## src/rtl/dm_port_arbiter.sv

```systemverilog
// Shares one data memory between the CPU MEM stage and a word-copy DMA engine.
// Latency: grant and memory mux are combinational; DMA read data returns registered one cycle after grant.
// Backpressure: a losing CPU is stalled; the DMA holds its request until granted, forced in after STARVE_MAX contended losses.
module dm_port_arbiter #(
    parameter int unsigned STARVE_MAX = 4
) (
    input  logic        clk,
    input  logic        reset,
    input  logic        cpu_req,
    input  logic        cpu_we,
    input  logic [31:0] cpu_addr,
    input  logic [31:0] cpu_wdata,
    input  logic [4:0]  cpu_load_ctrl,
    input  logic [4:0]  cpu_save_ctrl,
    input  logic [31:0] cpu_pc,
    output logic        cpu_stall,
    output logic [31:0] cpu_rdata,
    input  logic        dma_req,
    input  logic        dma_we,
    input  logic [31:0] dma_addr,
    input  logic [31:0] dma_wdata,
    output logic        dma_gnt,
    output logic        dma_rvalid,
    output logic [31:0] dma_rdata,
    output logic        dm_wen,
    output logic [31:0] dm_addr,
    output logic [31:0] dm_din,
    output logic [31:0] dm_pc,
    output logic [4:0]  dm_load_ctrl,
    output logic [4:0]  dm_save_ctrl,
    input  logic [31:0] dm_dout,
    output logic        owner,
    output logic [3:0]  starve_cnt
);

    localparam logic [3:0] STARVE_LIM = 4'(STARVE_MAX);

    typedef enum logic {S_CPU = 1'b0, S_DMA = 1'b1} owner_e;

    typedef struct packed {
        logic        wen;
        logic [31:0] addr;
        logic [31:0] din;
        logic [31:0] pc;
        logic [4:0]  load_ctrl;
        logic [4:0]  save_ctrl;
    } mem_req_t;

    owner_e      owner_q, owner_d;
    logic [3:0]  starve_cnt_q, starve_cnt_d;
    logic        dma_rvalid_q, dma_rvalid_d;
    logic [31:0] dma_rdata_q, dma_rdata_d;
    logic        cpu_gnt;
    mem_req_t    mem;

    // DMA byte-lane bits are meaningless for word transfers.
    logic unused_dma_addr_lo;
    assign unused_dma_addr_lo = &{1'b0, dma_addr[1:0]};

    always_comb begin
        dma_gnt = dma_req & (~cpu_req | (starve_cnt_q == STARVE_LIM));
        cpu_gnt = cpu_req & ~dma_gnt;

        mem = '{wen: 1'b0, addr: cpu_addr, din: cpu_wdata, pc: cpu_pc,
                load_ctrl: 5'd0, save_ctrl: 5'd0};
        if (dma_gnt) begin
            mem.wen       = dma_we;
            mem.addr      = {dma_addr[31:2], 2'b00};
            mem.din       = dma_wdata;
            mem.pc        = 32'd0;
            mem.load_ctrl = dma_we ? 5'd0 : 5'd5;
            mem.save_ctrl = dma_we ? 5'd3 : 5'd0;
        end else if (cpu_gnt) begin
            mem.wen       = cpu_we & (cpu_save_ctrl != 5'd0);
            mem.load_ctrl = cpu_load_ctrl;
            mem.save_ctrl = cpu_save_ctrl;
        end

        starve_cnt_d = starve_cnt_q;
        if (dma_gnt) begin
            starve_cnt_d = 4'd0;
        end else if (cpu_gnt && dma_req) begin
            starve_cnt_d = (starve_cnt_q >= STARVE_LIM) ? STARVE_LIM : starve_cnt_q + 4'd1;
        end

        owner_d = owner_q;
        if (cpu_gnt) begin
            owner_d = S_CPU;
        end else if (dma_gnt) begin
            owner_d = S_DMA;
        end

        dma_rvalid_d = dma_gnt & ~dma_we;
        dma_rdata_d  = dma_rvalid_d ? dm_dout : dma_rdata_q;
    end

    always_ff @(posedge clk) begin
        if (reset) begin
            owner_q      <= S_CPU;
            starve_cnt_q <= 4'd0;
            dma_rvalid_q <= 1'b0;
            dma_rdata_q  <= 32'd0;
        end else begin
            owner_q      <= owner_d;
            starve_cnt_q <= starve_cnt_d;
            dma_rvalid_q <= dma_rvalid_d;
            dma_rdata_q  <= dma_rdata_d;
        end
    end

    assign cpu_stall    = cpu_req & ~cpu_gnt;
    assign cpu_rdata    = dm_dout;
    assign dma_rvalid   = dma_rvalid_q;
    assign dma_rdata    = dma_rdata_q;
    assign dm_wen       = mem.wen;
    assign dm_addr      = mem.addr;
    assign dm_din       = mem.din;
    assign dm_pc        = mem.pc;
    assign dm_load_ctrl = mem.load_ctrl;
    assign dm_save_ctrl = mem.save_ctrl;
    assign owner        = owner_q;
    assign starve_cnt   = starve_cnt_q;

endmodule

```

## config.mk

```make
export PLATFORM = asap7
export DESIGN_NAME = dm_port_arbiter
export DESIGN_NICKNAME = d
export VERILOG_FILES = /design/src/rtl/dm_port_arbiter.sv
export SDC_FILE = /design/constraint.sdc
export NUM_CORES = 1
export LEC_CHECK = 0
export BUFFER_PORTS_ARGS = -buffer_cell BUFx2_ASAP7_75t_R
export CORE_AREA = 0.5 0.5 12.8 13
export CORNER = BC
export DETAILED_ROUTE_END_ITERATION = 10
export DIE_AREA = 0 0 13.3 13.5
export GPL_TIMING_DRIVEN = 1
export HOLD_SLACK_MARGIN = 5.0
export PLACE_DENSITY = 0.7
export REMOVE_ABC_BUFFERS = 1
export SLEW_MARGIN = 20
export SYNTH_ARGS = -nofsm -noshare
export SYNTH_HDL_FRONTEND = slang
export SYNTH_SLANG_ARGS = --single-unit
```

## constraint.sdc

```tcl
# times in ps, capacitances in fF
create_clock -name clk -period 486 [get_ports clk]
set_input_delay 72.9 -clock clk [delete_from_list [all_inputs] [get_ports clk]]
set_output_delay 72.9 -clock clk [all_outputs]
set_load 0.5 [all_outputs]
```

## asap7_excerpts/config.mk

```make
# Excerpt of asap7/config.mk
# The design's config.mk overrides what is set with ?=.
export DONT_USE_CELLS          = *x1p*_ASAP7* *xp*_ASAP7*
export DONT_USE_CELLS          += SDF* ICG*
export PLACE_DENSITY ?= 0.60
export MIN_ROUTING_LAYER       ?= M2
export MIN_CLK_ROUTING_LAYER   ?= M4
export MAX_ROUTING_LAYER       ?= M7
```

## asap7_excerpts/tech.lef

```lef
# Excerpt of asap7/lef/asap7_tech_1x_201209.lef
LAYER M1
  TYPE ROUTING ;
  DIRECTION VERTICAL ;
  PITCH 0.036 ;
  WIDTH 0.018 ;
END M1
LAYER M2
  TYPE ROUTING ;
  DIRECTION HORIZONTAL ;
  WIDTH 0.018 ;
  PITCH 0.045 0.036 ;
END M2
LAYER M3
  TYPE ROUTING ;
  DIRECTION VERTICAL ;
  PITCH 0.036 ;
  WIDTH 0.018 ;
END M3
LAYER M4
  TYPE ROUTING ;
  DIRECTION HORIZONTAL ;
  PITCH 0.048 ;
  WIDTH 0.024 ;
END M4
LAYER M5
  TYPE ROUTING ;
  DIRECTION VERTICAL ;
  PITCH 0.048 ;
  WIDTH 0.024 ;
END M5
LAYER M6
  TYPE ROUTING ;
  DIRECTION HORIZONTAL ;
  PITCH 0.064 ;
  WIDTH 0.032 ;
END M6
LAYER M7
  TYPE ROUTING ;
  DIRECTION VERTICAL ;
  PITCH 0.064 ;
  WIDTH 0.032 ;
  TYPE ROUTING ;
  DIRECTION VERTICAL ;
END M7
# Excerpt of asap7/lef/asap7sc7p5t_28_R_1x_220121a.lef
SITE asap7sc7p5t
  CLASS CORE ;
  SIZE 0.054 BY 0.270 ;
END asap7sc7p5t
```

## asap7_excerpts/setRC.tcl

```tcl
# Excerpt of asap7/setRC.tcl
# Resistance in kohm and capacitance in fF, per um of wire. Final timing uses extracted values instead.
set_layer_rc -layer M2 -resistance 4.62311E-02 -capacitance 1.84542E-01
set_layer_rc -layer M3 -resistance 3.63251E-02 -capacitance 1.53955E-01
set_layer_rc -layer M4 -resistance 2.03083E-02 -capacitance 1.89434E-01
set_layer_rc -layer M5 -resistance 1.93005E-02 -capacitance 1.71593E-01
set_layer_rc -layer M6 -resistance 1.18619E-02 -capacitance 1.76146E-01
set_layer_rc -layer M7 -resistance 1.25311E-02 -capacitance 1.47030E-01
set_wire_rc -signal -resistance 3.23151E-02 -capacitance 1.73323E-01
set_wire_rc -clock -resistance 5.13971E-02 -capacitance 1.44549E-01
```

## asap7_excerpts/cells.lib

```liberty
/* Parts of the Liberty data used for synthesis and timing (excerpt, values as in the source).
   Cells: for some kinds of gate, the type with the most instances after synthesis of the first run.
   It also covers part of the worst setup path after layout of the first run. Some of that path's
   arcs have their delay table, with only the index points near the path's slews and loads. The
   other tables are samples, cut to their first index points. Units and nominal conditions, the same
   in each file, are given once. Everything else is left out. */
/* asap7/lib/NLDM/asap7sc7p5t_AO_RVT_FF_nldm_211120.lib.gz */
library (asap7sc7p5t_AO_RVT_FF_nldm_211120) {
  delay_model : table_lookup;
  capacitive_load_unit (1,ff);
  leakage_power_unit : "1pW";
  time_unit : "1ps";
  voltage_unit : "1V";
  input_threshold_pct_fall : 50;
  input_threshold_pct_rise : 50;
  nom_temperature : 0;
  nom_voltage : 0.77;
  output_threshold_pct_fall : 50;
  output_threshold_pct_rise : 50;
  slew_lower_threshold_pct_fall : 10;
  slew_lower_threshold_pct_rise : 10;
  slew_upper_threshold_pct_fall : 90;
  slew_upper_threshold_pct_rise : 90;
  operating_conditions (PVT_0P77V_0C) {
    process : 1;
    temperature : 0;
    voltage : 0.77;
  }
  power_lut_template (power_template_7x7_x1) {
    variable_1 : input_transition_time;
    variable_2 : total_output_net_capacitance;
  }
  cell (AO21x2_ASAP7_75t_R) {
    area : 0.10206;
    leakage_power () {
      value : 117.924;
    }
    pin (Y) {
      direction : output;
      function : "(A1 * A2) + (B)";
      max_capacitance : 92.16;
      internal_power () {
        related_pin : "B";
        when : "(!A1 * !A2)";
        rise_power (power_template_7x7_x1) {
          index_1 ("5, 10");
          index_2 ("1.44, 2.88, 5.76");
          values ( \
            "0.21697, 0.227833, 0.23929", \
            "0.205978, 0.214328, 0.227358" \
          );
        }
      }
    }
    pin (A1) {
      direction : input;
      capacitance : 0.619635;
    }
    pin (A2) {
      direction : input;
      capacitance : 0.635558;
    }
    pin (B) {
      direction : input;
      capacitance : 0.635811;
    }
  }
}
/* asap7/lib/NLDM/asap7sc7p5t_INVBUF_RVT_FF_nldm_220122.lib.gz */
library (asap7sc7p5t_INVBUF_RVT_FF_nldm_211120) {
  lu_table_template (delay_template_7x7_x1) {
    variable_1 : input_net_transition;
    variable_2 : total_output_net_capacitance;
  }
  cell (BUFx2_ASAP7_75t_R) {
    area : 0.0729;
    leakage_power () {
      value : 86.9786;
    }
    pin (Y) {
      direction : output;
      function : "A";
      max_capacitance : 92.16;
      timing () {
        related_pin : "A";
        timing_sense : positive_unate;
        timing_type : combinational;
        cell_fall (delay_template_7x7_x1) {
          index_1 ("5, 10, 20");
          index_2 ("1.44, 2.88");
          values ( \
            "13.3951, 15.6055", \
            "15.033, 17.2451", \
            "18.1586, 20.3794" \
          );
        }
      }
    }
    pin (A) {
      direction : input;
      capacitance : 0.577042;
    }
  }
  cell (INVx1_ASAP7_75t_R) {
    area : 0.04374;
    leakage_power () {
      value : 32.6162;
    }
    pin (Y) {
      direction : output;
      function : "!A";
      max_capacitance : 46.08;
    }
    pin (A) {
      direction : input;
      capacitance : 0.683716;
    }
  }
  cell (INVx3_ASAP7_75t_R) {
    area : 0.0729;
    pin (Y) {
      direction : output;
      function : "!A";
      max_capacitance : 92.16;
      timing () {
        related_pin : "A";
        timing_sense : negative_unate;
        timing_type : combinational;
        cell_fall (delay_template_7x7_x1) {
          index_1 ("20, 40, 80");
          index_2 ("2.88, 5.76, 11.52");
          values ( \
            "8.23703, 11.5694, 16.7122", \
            "10.3766, 14.8628, 21.7159", \
            "12.9761, 18.9832, 28.1473" \
          );
        }
      }
    }
    pin (A) {
      direction : input;
      capacitance : 1.95945;
    }
  }
}
/* asap7/lib/NLDM/asap7sc7p5t_SIMPLE_RVT_FF_nldm_211120.lib.gz */
library (asap7sc7p5t_SIMPLE_RVT_FF_nldm_250407) {
  lu_table_template (delay_template_7x7) {
    variable_1 : input_net_transition;
    variable_2 : total_output_net_capacitance;
  }
  power_lut_template (power_template_7x7) {
    variable_1 : input_transition_time;
    variable_2 : total_output_net_capacitance;
  }
  cell (AND2x2_ASAP7_75t_R) {
    area : 0.08748;
    cell_leakage_power : 91.3895;
    leakage_power () {
      value : 91.3895;
    }
    pin (Y) {
      direction : output;
      function : "(A * B)";
      max_capacitance : 92.16;
      internal_power () {
        related_pin : "B";
        rise_power (power_template_7x7) {
          index_1 ("5, 10");
          index_2 ("1.44, 2.88, 5.76");
          values ( \
            "0.577474, 0.596758, 0.615319", \
            "0.568742, 0.585598, 0.606037" \
          );
        }
      }
    }
    pin (A) {
      direction : input;
      capacitance : 0.565527;
    }
    pin (B) {
      direction : input;
      capacitance : 0.577011;
    }
  }
  cell (OR3x1_ASAP7_75t_R) {
    area : 0.08748;
    pin (Y) {
      direction : output;
      function : "(A) + (B) + (C)";
      max_capacitance : 46.08;
      timing () {
        related_pin : "A";
        timing_sense : positive_unate;
        timing_type : combinational;
        cell_fall (delay_template_7x7) {
          index_1 ("10, 20");
          index_2 ("0.72, 1.44");
          values ( \
            "19.2306, 21.7854", \
            "22.079, 24.6317" \
          );
        }
      }
    }
    pin (A) {
      direction : input;
      capacitance : 0.653695;
    }
    pin (B) {
      direction : input;
      capacitance : 0.613187;
    }
    pin (C) {
      direction : input;
      capacitance : 0.646268;
    }
  }
}
/* asap7/lib/NLDM/asap7sc7p5t_SEQ_RVT_FF_nldm_220123.lib */
library (asap7sc7p5t_SEQ_RVT_FF_nldm_220123) {
  lu_table_template (delay_template_7x7) {
    variable_1 : input_net_transition;
    variable_2 : total_output_net_capacitance;
  }
  cell (DFFHQNx1_ASAP7_75t_R) {
    area : 0.2916;
    pin (QN) {
      direction : output;
      function : "IQN";
      max_capacitance : 46.08;
      timing () {
        related_pin : "CLK";
        timing_sense : non_unate;
        timing_type : rising_edge;
        cell_rise (delay_template_7x7) {
          index_1 ("10, 20");
          index_2 ("2.88, 5.76, 11.52");
          values ( \
            "44.0722, 53.2093, 69.1807", \
            "46.6707, 55.7888, 71.7458" \
          );
        }
      }
    }
    pin (CLK) {
      direction : input;
      capacitance : 0.52201;
    }
    pin (D) {
      direction : input;
      capacitance : 0.62135;
    }
    ff (IQN,IQNN) {
      clocked_on : "CLK";
      next_state : "!D";
    }
  }
}
```

======== Word level (Yosys, flattened, before mapping) ========
Cells that the tools add are included.
storage, ports and cells
  input port bits ......................... 208
  output and inout bits ................... 179
  latch bits .............................. 0
  flip-flop bits (word level) ............. 38
  RAM bits ................................ 0
  logic and storage cells ................. 29
  memories ................................ 0
  bits in read-only memories .............. 0
operators by class
  $add $sub $neg .......................... 1
  shifts and indexed selects .............. 0
  $lt $le $gt $ge ......................... 1
  equal/unequal tests ..................... 1
  multiplexer cells ....................... 8
  multiply operators ...................... 0
  bitwise gates (word level) .............. 10
  div/mod/pow operators ................... 0
  reduce and logical (&&, ||, !) cells .... 4
operators by type and width
  kind                                                                   number
  96-bit 2-to-1 mux                                                      1
  10-bit 2-to-1 mux                                                      2
  1-bit AND                                                              5
  5-bit nonzero test                                                     1
  4-bit by 1-bit adder with 4-bit output, second input constant          1
  4-bit by 3-bit equality test with 1-bit output, second input constant  1
  4-bit by 3-bit >= comparator with 1-bit output, second input constant  1
  4-bit 2-to-1 mux                                                       1
  1-bit inverter                                                         4
  2-bit OR reduction                                                     2
  3-bit 2-to-1 mux                                                       1
  1-bit 2-to-1 mux                                                       2
  2-bit 2-to-1 mux                                                       1
  1-bit logical AND                                                      1
  1-bit OR                                                               1

======== Longest topological paths before layout ========
Gate-level depths: netlist of the first run.
  word-level depth ........................ 7
  gate-level depth with buffers ........... 9
  mapped depth without buffers ............ 6

======== Least setup slack after synthesis of the first run ========
Ideal clock, no wire load.
  kind .................................... input-to-output
  from .................................... input port dma_req
  to ...................................... output port dm_addr[10]
  stages .................................. 8
  setup slack ............................. 234.2 ps
  arrival time ............................ 178.9 ps
  buffers on the path ..................... 3
  data required time ...................... 413.1 ps
  cells stage by stage .................... INVx1 > AO21x1 > BUFx6f > INVx5 > BUFx12f > BUFx6f > AND2x2 > AO21x2
between the ends
  longest elaborated chain between the ends .. 2
ends and longest elaborated chain
  what                RTL line  RTL
  start: declaration  18        input logic dma_req,
  1-bit AND           61        dma_gnt = dma_req & (~cpu_req | (starve_cnt_q == STARVE_LIM));
  96-bit 2-to-1 mux   66        if (dma_gnt) begin
  end: declaration    26        output logic [31:0] dm_addr,
No other way between the ends.

======== Worst setup path in the final report of the first run ========
  from .................................... register starve_cnt_q[0], in the netlist starve_cnt[0]
  to ...................................... output port dm_din[9]
between the ends
  longest elaborated chain between the ends .. 4
ends and longest elaborated chain
  what                                            RTL line  RTL
  start: declaration                              50        logic [3:0] starve_cnt_q, starve_cnt_d;
  start signal: assignment                        105       starve_cnt_q <= starve_cnt_d;
  4-bit by 3-bit equality test with 1-bit output  61
  1-bit OR                                        61
  1-bit AND                                       61
  96-bit 2-to-1 mux                               66
  end: declaration                                27        output logic [31:0] dm_din,
No other way between the ends.

======== Cells and area after synthesis of the first run, for the excerpt's cell types ========
instances and area
  cell                           number  area (µm²)
  AND2x2                         108     9.448
  AO21x2                         60      6.124
  BUFx2                          49      3.572
  INVx1                          39      1.706
  DFFHQNx1                       37      10.789
  INVx3                          2       0.146
  OR3x1                          1       0.087
  types not in the excerpt (17)  106     11.197
  total                          402     43.069

======== Cell delays on the worst setup path of the routed design of the first run ========
Loads are pin plus wire capacitance. Wire resistance can move a delay away from a plain table lookup.
launch
  kind .................................... reg-to-output
  launch clock arrival .................... 40.3 ps
arc by arc
  cell      timing arc  edges         input wire delay (ps)  slew at the input (ps)  load (fF)  cell delay (ps)  arrival at the output (ps)
  DFFHQNx1  CLK to QN   rise to rise  0.0                    16.0                    3.40       47.2             87.5
  INVx3     A to Y      rise to fall  0.1                    29.2                    3.60       10.1             97.7
  OR3x1     A to Y      fall to fall  0.2                    12.9                    0.70       20.0             117.8
  AO21x2    A2 to Y     fall to fall  0.0                    8.6                     3.97       21.6             139.4
  BUFx3     A to Y      fall to fall  0.2                    14.8                    70.70      41.2             180.8
  AO21x2    A2 to Y     fall to fall  55.3                   208.5                   0.84       44.8             280.9
  BUFx2     A to Y      fall to fall  0.1                    11.9                    0.82       14.6             295.6
at the end point
  arrival time ............................ 295.7 ps
  data required time ...................... 413.1 ps
  setup slack ............................. 117.4 ps

==> Flow_metrics.wiki, run 1 <==
{| class="wikitable"
! Metric !! Value
|-
| CTS clock-pin slew for the worst setup and hold paths || around 17 ps
|-
| Synth top area share || 25.1%
|-
| Worst max-slew margin expressed relative to the limit || between 20% and 30%
|-
| Portion of the post-synthesis area used by sequential elements || approximately a quarter
|-
| Total count of max-transition violations in the final report || 0
|-
| Clock group share of total power || 25.2%
|-
| Final setup fails || 0
|-
| Critical-path top delay cell || DFFHQNx1
|-
| Detailed placer's ending HPWL || 1290 um
|-
| Number of buffers added for setup after CTS || 0
|-
| Number of buffers added by the clock tree synthesis step || 5
|-
| Antenna Nets Post-Route || 0
|-
| Post-Syn Instances || 402
|-
| Instance area after placement || about 68 um^2
|-
| Insertion delay of the later-clocked pin in the worst-skew pair || 40 ps
|-
| Max cap viols || 0
|-
| Initial core utilization || 28.3%
|-
| Final weighted congestion of routability-driven global placement || 0.656
|-
| Number of global-route vias before repair || 4,645
|-
| Worst EP arrival || 296 ps
|-
| Final sum of negative setup slack || 0 ps
|-
| Fraction of power consumed by combinational cells || 41.5%
|-
| TritonCTS clock tree || built
|-
| Drt total wl || 1590 um
|-
| Startpoint kind of the worst setup timing path || register
|-
| Most numerous cell types in the synthesized netlist || AND2x2, AO21x2, BUFx2
|-
| Top post-synthesis cells by area || DFFHQNx1, AND2x2, AO21x2, OA211x2, BUFx2
|-
| Post-Route Skew || 1.52 ps
|-
| # nets final || 936
|-
| Final hold violation count || 0
|-
| Power per cell area || 5350 mW/mm^2
|-
| Ordered cell list for the critical path || INVx3 > OR3x1 > AO21x2 > BUFx3 > AO21x2 > BUFx2
|-
| Routed via count || 4,922
|-
| GRT Residual Overflow || 0
|-
| CP bufs+invs || 3
|-
| Area of the die || around 180 um^2
|-
| Resize count post-CTS || 0
|-
| H-Tree Level Count || 2
|-
| Drt via density || 6.00
|-
| Number of top-level design ports || 387
|-
| Area grow syn2layout || 60.7%
|-
| Count of TritonRoute iterations in the first routing pass || 4
|-
| Critical Path Most Common Cell || AO21x2
|-
| Outcome || finished clean
|-
| Maximum operating frequency || 2710 MHz
|-
| Synthesized area divided by synthesized cell count || 0.107 um^2
|-
| Routed length per placed instance || 1.93 um
|-
| Worst min-delay path class || reg2reg
|-
| Global-route usage over all layers || 10.1%
|-
| Share of layout cells above drive strength 1 || between 80% and 90%
|-
| Area of the mapped netlist || roughly 43 um^2
|-
| Largest fanout on the critical path || 96
|-
| Slew of the pin with the lowest slew margin || 226 ps
|-
| Quantity of I/O buffers inserted on ports || 383
|-
| Placeable Area || 152 um^2
|-
| Master cell of the clock root buffer || BUFx4
|-
| Number of DRC markers after the initial detailed-route iteration || about 140
|-
| # diodes || 0
|-
| Part of the cycle the worst path needs || 75.8%
|-
| Num Clock Sinks || 37
|-
| FFs w/ async S/R, synth || 0%
|-
| #FFs+latches synth || 37
|-
| Worst-case clock buffer depth || 2
|-
| Remaining design rule violation count || 0
|-
| Setup ws final || 117 ps
|-
| Total net switching power || 92.6 uW
|-
| Sort of element at the end of the critical path || primary output
|-
| Cell with the most instances after synthesis || AND2x2
|-
| Internal power component || 278 uW
|-
| Worst Setup Path Type || reg2out
|-
| Synth Flop Type || DFFHQNx1
|-
| RSZ-0062 raised after global routing || false
|-
| Total leakage power || 45.0 nW
|-
| Global-route wire length before repair || 2290 um
|-
| Reg power frac || 33.3%
|-
| Peak supply drop || 2.11 mV
|-
| Category of cells accounting for the largest share of critical-path delay || compound AO/OA/AOI/OAI gates
|-
| Floorplan die width || roughly 13 um
|-
| Pin count of the biggest net entering global routing || ~110
|-
| Hold_buf cts || 0
|-
| Count of different cell masters after synthesis || 24
|-
| Site row count || 46
|-
| Vertical extent of the die || 13.5 um
|-
| Smallest hold slack || 49.9 ps
|-
| Delay of the slowest critical-path stage || 47 ps
|-
| Cell taking the most area after synthesis || DFFHQNx1
|-
| Critical Path RT || 413 ps
|-
| Period minus WS final || ~370 ps
|-
| Sw Ratio || between 20% and 30%
|-
| Synthesis warning total || 1
|-
| Summed area of non-filler cells in the final layout || 69.2 um^2
|-
| Pre-CTS setup slack || 156 ps
|}
## metal layers
| layer | routed length [um] | GRT usage [%] |
|---|---|---|
| M2 | 559 | 21.5 |
| M6 | 0 | 0 |
| M7 | 0 | 0 |
| M5 | 193 | 6.76 |
| M4 | 229 | 5.18 |
| M3 | 606 | 16.8 |
## flip-flops by register name, summed over array words and instances, names as in the netlist
name and cells:
dma_rdata 32, starve_cnt 3, owner 1, dma_rvalid 1
## path summary, 6_finish.rpt
kind / from / to / slack (ps) / depth (start not counted)
worst max-delay path: starve_cnt[0] / dm_din[9] / 117 / 6
worst min-delay path: dma_rdata[24] / dma_rdata[24] / 50 / 2
worst max register to register: starve_cnt[0] / dma_rdata[0] / 194 / 6
worst min register to register: dma_rdata[24] / dma_rdata[24] / 50 / 2
## power groups by stage
stage	registers, mW	clock network, mW	logic, mW
after global placement	0.127	0	0.153
after CTS	0.123	0.0959	0.154
final	0.123	0.0934	0.154
after global routing	0.123	0.0990	0.160
after detailed placement	0.127	0	0.153
after floorplan	0.127	0	0.0701
## kinds of logic after synthesis
logic type             count (synthesis)  synth area share [%]
AND/OR/NAND/NOR                      117                  24.0
other                                  1                 0.102
flip-flops                            37                  25.1
buffers and inverters                108                  17.8
AO/OA/AOI/OAI                        139                  33.0
## layout make-up
class | count | area, um^2
fillers | 874 | 83.0
repair buffers | 385 | 28.1
multi-input cells | 256 | 24.6
flip-flops and latches | 37 | 10.8
well taps | 92 | 2.68
inverters | 42 | 1.95
clock buffers | 8 | 1.05
tie cells | 1 | 0.0437
## through the flow
| stage | power (mW) | std cells | utilization, % |
|---|---|---|---|
| finish | 0.371 | 821 | 45.5 |
| global route | 0.383 | 821 | 45.5 |
| CTS | 0.373 | 821 | 45.5 |
| detailed placement | 0.281 | 813 | 44.8 |
| global placement | 0.280 | 813 | 44.8 |
| floorplan | 0.197 | 336 | - |
## placed cells by master, fill, tap and decap left out
cell,instances
AO22x1,1
OR5x1,1
BUFx2,384
INVx5,1
BUFx4,5
AND3x1,3
INVx3,2
AO21x1,38
DFFHQNx1,37
OR3x1,1
AOI21x1,1
AO22x2,2
INVx1,39
AND4x1,2
BUFx12,2
NAND2x1,1
TIELOx1,1
OA21x2,3
OA211x2,31
BUFx3,2
AO21x2,61
AND2x2,108
AO32x1,2
NOR2x2,1
## tightest hold or removal path: stages (launching register included)
cell and delay (ps):
DFFHQNx1 40, AOI21x1 7, OA21x2 16
Note: power is estimated with default switching activity, not from simulation.
==> run 2: changes to the inputs <==
clock period = 365 ps   (was 486 ps; I/O delays follow)
==> run 2 against run 1 <==
Effect of this change: via count up 0.98%; clock skew decreased by 0.53 ps; largest power group unchanged; register-to-register slack worse by 100 ps; wire length is 0.76% lower; sequential share of layout area is essentially flat; critical endpoint is now dm_addr[7]; worst hold slack got worse by 18 ps; global-route usage decreased by 0.055 points; first-iteration DRC count decreased by 1.4%; total power increased by 34%; combinational power grew 32%.
==> Flow_metrics.wiki, run 2 (same netlist as run 1, synthesis figures left out) <==
{| class="wikitable"
! Metric !! Value
|-
| Beginning of the critical path || starve_cnt[0]
|-
| Worst min-delay path class || in2reg
|-
| Antenna Nets Post-Route || 0
|-
| CP bufs+invs || 3
|-
| Floorplan die width || 13.3 um
|-
| Global-route usage over all layers || 10.0%
|-
| Final weighted congestion of routability-driven global placement || ~0.65
|-
| Site row count || 46
|-
| Pin count of the biggest net entering global routing || 97
|-
| Number of top-level design ports || 387
|-
| Ordered cell list for the critical path || INVx3 > OR3x1 > AO21x2 > BUFx6f > AO21x2 > BUFx2
|-
| Sort of element at the end of the critical path || primary output
|-
| Total power || 498 uW
|-
| Flop2flop setup slack || between 90 and 100 ps
|-
| Post-Route Skew || roughly 1 ps
|-
| Drt via density || roughly 6.1
|-
| Most common cell after layout, fill and taps aside || BUFx2
|-
| Total count of max-transition violations in the final report || 0
|-
| Storage cell area || 10.8 um^2
|-
| Final setup fails || 0
|-
| Insertion delay of the later-clocked pin in the worst-skew pair || 41 ps
|-
| Number of flip-flops under the largest register name || 32
|-
| Vertical extent of the die || 13.5 um
|-
| Initial core utilization || 28.3%
|-
| R2R Path Start || starve_cnt[0]
|-
| Startpoint kind of the worst setup timing path || register
|-
| Part of the cycle the worst path needs || 92.2%
|-
| Critical Path Most Common Cell || AO21x2
|-
| Critical-path top delay cell || DFFHQNx1
|-
| RSZ-0062 raised after global routing || false
|-
| Largest fanout on the critical path || 96
|-
| Master cell of the clock root buffer || BUFx4
|-
| Number of buffers added by the clock tree synthesis step || 5
|-
| # nets final || 937
|-
| Drt total wl || around 1600 um
|-
| Fill cells || 865
|-
| Total area of multi-input combinational cells || roughly 25 um^2
|-
| Peak supply drop || 2.25 mV
|-
| Critical Path RT || 310 ps
|-
| Internal power component || 372 uW
|-
| Routed length per placed instance || 1.92 um
|-
| H-Tree Level Count || 2
|-
| Clock group share of total power || 25.9%
|-
| Sw Ratio || 25.1%
|-
| Detail Route M4 WL || about 220 um
|-
| Hold_buf cts || 0
|-
| M3 WL post-DR || 623 um
|-
| Maximum operating frequency || 2970 MHz
|-
| Power per cell area || 7170 mW/mm^2
|-
| Number of DRC markers after the initial detailed-route iteration || 140
|-
| Global-route wire length before repair || 2270 um
|-
| Quantity of I/O buffers inserted on ports || 383
|-
| Period minus WS final || 337 ps
|-
| Area of the die || 180 um^2
|-
| Slew of the pin with the lowest slew margin || 199 ps
|-
| Total net switching power || about 130 uW
|-
| Remaining design rule violation count || 0
|-
| Total leakage power || 45.2 nW
|-
| Number of buffers added for setup after CTS || 0
|-
| Num Clock Sinks || 37
|-
| Instance area after placement || 68.3 um^2
|-
| Count of TritonRoute iterations in the first routing pass || 4
|-
| Detailed placer's ending HPWL || 1300 um
|-
| Final hold violation count || 0
|-
| Worst EP arrival || ~280 ps
|-
| Origin of the worst min-delay path || dm_dout[4]
|-
| Fraction of power consumed by combinational cells || 41.1%
|-
| Number of global-route vias before repair || 4,732
|-
| Worst Setup Path Type || reg2out
|-
| Max cap viols || 0
|-
| Outcome || finished clean
|-
| Worst max-slew margin expressed relative to the limit || 37.7%
|-
| Routed via count || 4,970
|-
| CTS clock-pin slew for the worst setup and hold paths || roughly 18 ps
|-
| Worst-case clock buffer depth || 2
|-
| Delay of the slowest critical-path stage || ~47 ps
|-
| Placeable Area || 152 um^2
|-
| Category of cells accounting for the largest share of critical-path delay || compound AO/OA/AOI/OAI gates
|-
| M2 WL || around 570 um
|-
| # diodes || 0
|-
| Reg power frac || 33.0%
|-
| Leading cell types in the layout, fill and taps excluded || BUFx2, AND2x2, AO21x2
|-
| Resize count post-CTS || 0
|-
| Area grow syn2layout || 61.1%
|-
| GRT Residual Overflow || 0
|-
| Share of layout cells above drive strength 1 || 82.6%
|-
| Summed area of non-filler cells in the final layout || between 60 and 70 um^2
|-
| Final sum of negative setup slack || 0 ps
|-
| TritonCTS clock tree || built
|}
-- run 2: changes by cell type in the layout (fill, tap and decap cells not counted) --
| cell | before | now |
|---|---|---|
| BUFx2 | 384 | 383 |
| BUFx24 | 0 | 1 |
| BUFx4f | 0 | 1 |
| BUFx12 | 2 | 0 |
| BUFx6f | 0 | 1 |
-- run 2: final timing paths --
path / to / cells after the start
setup reg to reg: dma_rdata[10] / 6
hold / removal: dma_rdata[4] / 2
setup / recovery: dm_addr[7] / 6
hold reg to reg: dma_rdata[24] / 2
-- run 2: metrics by stage --
step	setup WS, ps	cells	util (%)	hold WS [ps]
final	28.4	821	45.6	32.3
after global routing	45.3	821	45.6	30.3
after CTS	60.2	821	45.6	31.6
after detailed placement	86.1	814	44.9	49.1
after global placement	81.4	814	44.9	49.4
after floorplan	-122	336	-	48.0
-- run 2: layout make-up --
| class | instances | share of cell area (%) |
|---|---|---|
| clock buffers | 7 | 1.53 |
| inverters | 42 | 2.82 |
| multi-input cells | 256 | 35.5 |
| flip-flops and latches | 37 | 15.6 |
| well taps | 92 | 3.87 |
| tie cells | 1 | 0.0631 |
| repair buffers | 386 | 40.7 |
-- run 2: routing by layer --
metal  global-route usage (%)  up-vias  share of wire, %
M7                          0        -                 0
M6                          0        0                 0
M5                       5.90        0                11
M4                       4.98      209                14
M3                       17.5      510                40
M2                       21.3     2315                36
M1                          -     1936                 -
-- run 2: power groups by stage --
| stage | registers (mW) | logic [mW] | clock network [mW] |
|---|---|---|---|
| finish | 0.164 | 0.204 | 0.129 |
| global placement | 0.170 | 0.203 | 0 |
| floorplan | 0.169 | 0.0933 | 0 |
| global route | 0.164 | 0.212 | 0.135 |
| CTS | 0.164 | 0.204 | 0.131 |
| detailed placement | 0.170 | 0.203 | 0 |
==> run 3: changes to the inputs <==
CTS_BUF_LIST = BUFx8_ASAP7_75t_R   (was default)
==> run 3 against run 2 <==
Effect of this change: total power increased by 0.51%; register-to-register slack got worse by 2 ps; clock power about the same; clock-buffer cell count decreased by 1; worst hold slack improved by 6.8 ps; global-route usage about the same; non-clock buffer count unchanged; maximum frequency increased by 6.3%; design area increased by 0.11%.
==> Flow_metrics.wiki, run 3 (same netlist as run 1, synthesis figures left out) <==
{| class="wikitable"
! Metric !! Value
|-
| Power per cell area || just over 7000 mW/mm^2
|-
| # nets final || 937
|-
| Delay of the slowest critical-path stage || between 40 and 50 ps
|-
| Max cap viols || 0
|-
| Pin count of the biggest net entering global routing || 97
|-
| Total count of max-transition violations in the final report || 0
|-
| Area of the die || 180 um^2
|-
| Number of top-level design ports || 387
|-
| Site row count || 46
|-
| H-Tree Level Count || 2
|-
| Final weighted congestion of routability-driven global placement || around 0.65
|-
| Initial core utilization || roughly 28%
|-
| Worst min-delay path class || in2reg
|-
| RSZ-0062 raised after global routing || false
|-
| Total area of multi-input combinational cells || 24.6 um^2
|-
| Post-route insts no fill || 821
|-
| Placeable Area || 152 um^2
|-
| CTS clock-pin slew for the worst setup and hold paths || 12 ps
|-
| TritonCTS clock tree || built
|-
| Number of global-route vias before repair || 4,731
|-
| Routed length per placed instance || 1.92 um
|-
| Instance area after placement || roughly 70 um^2
|-
| Category of cells accounting for the largest share of critical-path delay || compound AO/OA/AOI/OAI gates
|-
| Startpoint kind of the worst setup timing path || register
|-
| Critical Path RT || between 300 and 400 ps
|-
| Global-route usage over all layers || between 10 and 15%
|-
| Area grow syn2layout || 61.2%
|-
| CP bufs+invs || 3
|-
| Drt via density || 6.02
|-
| Number of placed cells counting well taps || 814
|-
| Resize count post-CTS || 0
|-
| Vertical extent of the die || 13.5 um
|-
| Largest fanout on the critical path || 96
|-
| Detailed placer's ending HPWL || 1300 um
|-
| Master cell of the clock root buffer || BUFx8
|-
| Maximum operating frequency || 3160 MHz
|-
| Global-route wire length before repair || about 2300 um
|-
| Ordered cell list for the critical path || INVx3 > OR3x1 > AO21x2 > BUFx6f > AO21x2 > BUFx2
|-
| Remaining design rule violation count || 0
|-
| Final hold violation count || 0
|-
| Fill cells || 862
|-
| Num Clock Sinks || 37
|-
| Leading cell types in the layout, fill and taps excluded || BUFx2, AND2x2, AO21x2
|-
| Number of buffers added for setup after CTS || 0
|-
| Total leakage power || 45.3 nW
|-
| Storage cell area || 10.8 um^2
|-
| Outcome || finished clean
|-
| Floorplan die width || about 13 um
|-
| Critical-path top delay cell || DFFHQNx1
|-
| Number of buffers added by the clock tree synthesis step || 5
|-
| Drt total wl || 1580 um
|-
| Summed area of non-filler cells in the final layout || 69.4 um^2
|-
| Hold_buf cts || 0
|-
| Sort of element at the end of the critical path || primary output
|-
| Quantity of I/O buffers inserted on ports || 383
|-
| Worst-case clock buffer depth || 2
|-
| Period minus WS final || roughly 320 ps
|-
| Critical Path Most Common Cell || AO21x2
|-
| Final sum of negative setup slack || 0 ps
|-
| Most common cell after layout, fill and taps aside || BUFx2
|-
| Number of DRC markers after the initial detailed-route iteration || 136
|-
| Post-Route Skew || 0.884 ps
|-
| GRT Residual Overflow || 0
|-
| Count of TritonRoute iterations in the first routing pass || 4
|-
| Antenna Nets Post-Route || 0
|-
| Slew of the pin with the lowest slew margin || 166 ps
|-
| Worst EP arrival || 262 ps
|-
| Number of flip-flops under the largest register name || 32
|-
| # diodes || 0
|-
| Peak supply drop || about 2.6 mV
|-
| Part of the cycle the worst path needs || 86.7%
|-
| Routed via count || 4,945
|-
| Total power || 500 uW
|-
| Share of layout cells above drive strength 1 || 82.6%
|-
| Worst Setup Path Type || reg2out
|-
| Utilization after layout || 45.6%
|-
| Insertion delay of the later-clocked pin in the worst-skew pair || ~35 ps
|-
| Flop2flop setup slack || 92 ps
|-
| Final setup fails || 0
|-
| Worst max-slew margin expressed relative to the limit || 48.1%
|}
[run 3: cell count changes in the layout (fill, tap and decap cells not counted)]
| cell | previous run | this run |
|---|---|---|
| BUFx24 | 1 | 0 |
| BUFx4f | 1 | 0 |
| BUFx8 | 0 | 6 |
| BUFx4 | 5 | 0 |
| INVx4 | 0 | 1 |
[run 3: power by group]
part	internal, mW	switching [mW]
clock	0.0759	0.0548
combinational	0.134	0.0697
sequential	0.163	0.00243
[run 3: cell type report]
type                       instances  area share, %
timing repair buffer             386           40.7
multi-input combinational        256           35.4
sequential                        37           15.5
tap                               92           3.86
inverter                          42           2.81
clock buffer                       6           1.51
clock inverter                     1          0.126
tie                                1         0.0630
[run 3: final timing paths]
kind	start	depth (start not counted)	end
worst max-delay path	starve_cnt[0]	6	dm_din[12]
worst min-delay path	dm_dout[2]	2	dma_rdata[2]
worst max register to register	starve_cnt[0]	6	dma_rdata[10]
worst min register to register	dma_rdata[24]	2	dma_rdata[24]
[run 3: per-stage QoR]
| stage | hold WS (ps) | worst slack, ps |
|---|---|---|
| after detailed placement | 49.1 | 86.1 |
| after CTS | 38.7 | 67.2 |
| final | 39.1 | 48.5 |
| after global placement | 49.4 | 81.4 |
| after global routing | 38.2 | 53.0 |
| after floorplan | 48.0 | -122 |
[run 3: routing by layer]
metal,vias to the layer above,wire (um),track usage [%]
M7,-,0,0
M6,0,0,0
M5,0,166,5.83
M4,209,221,5.04
M3,495,625,17.5
M2,2305,563,21.3
M1,1936,-,-
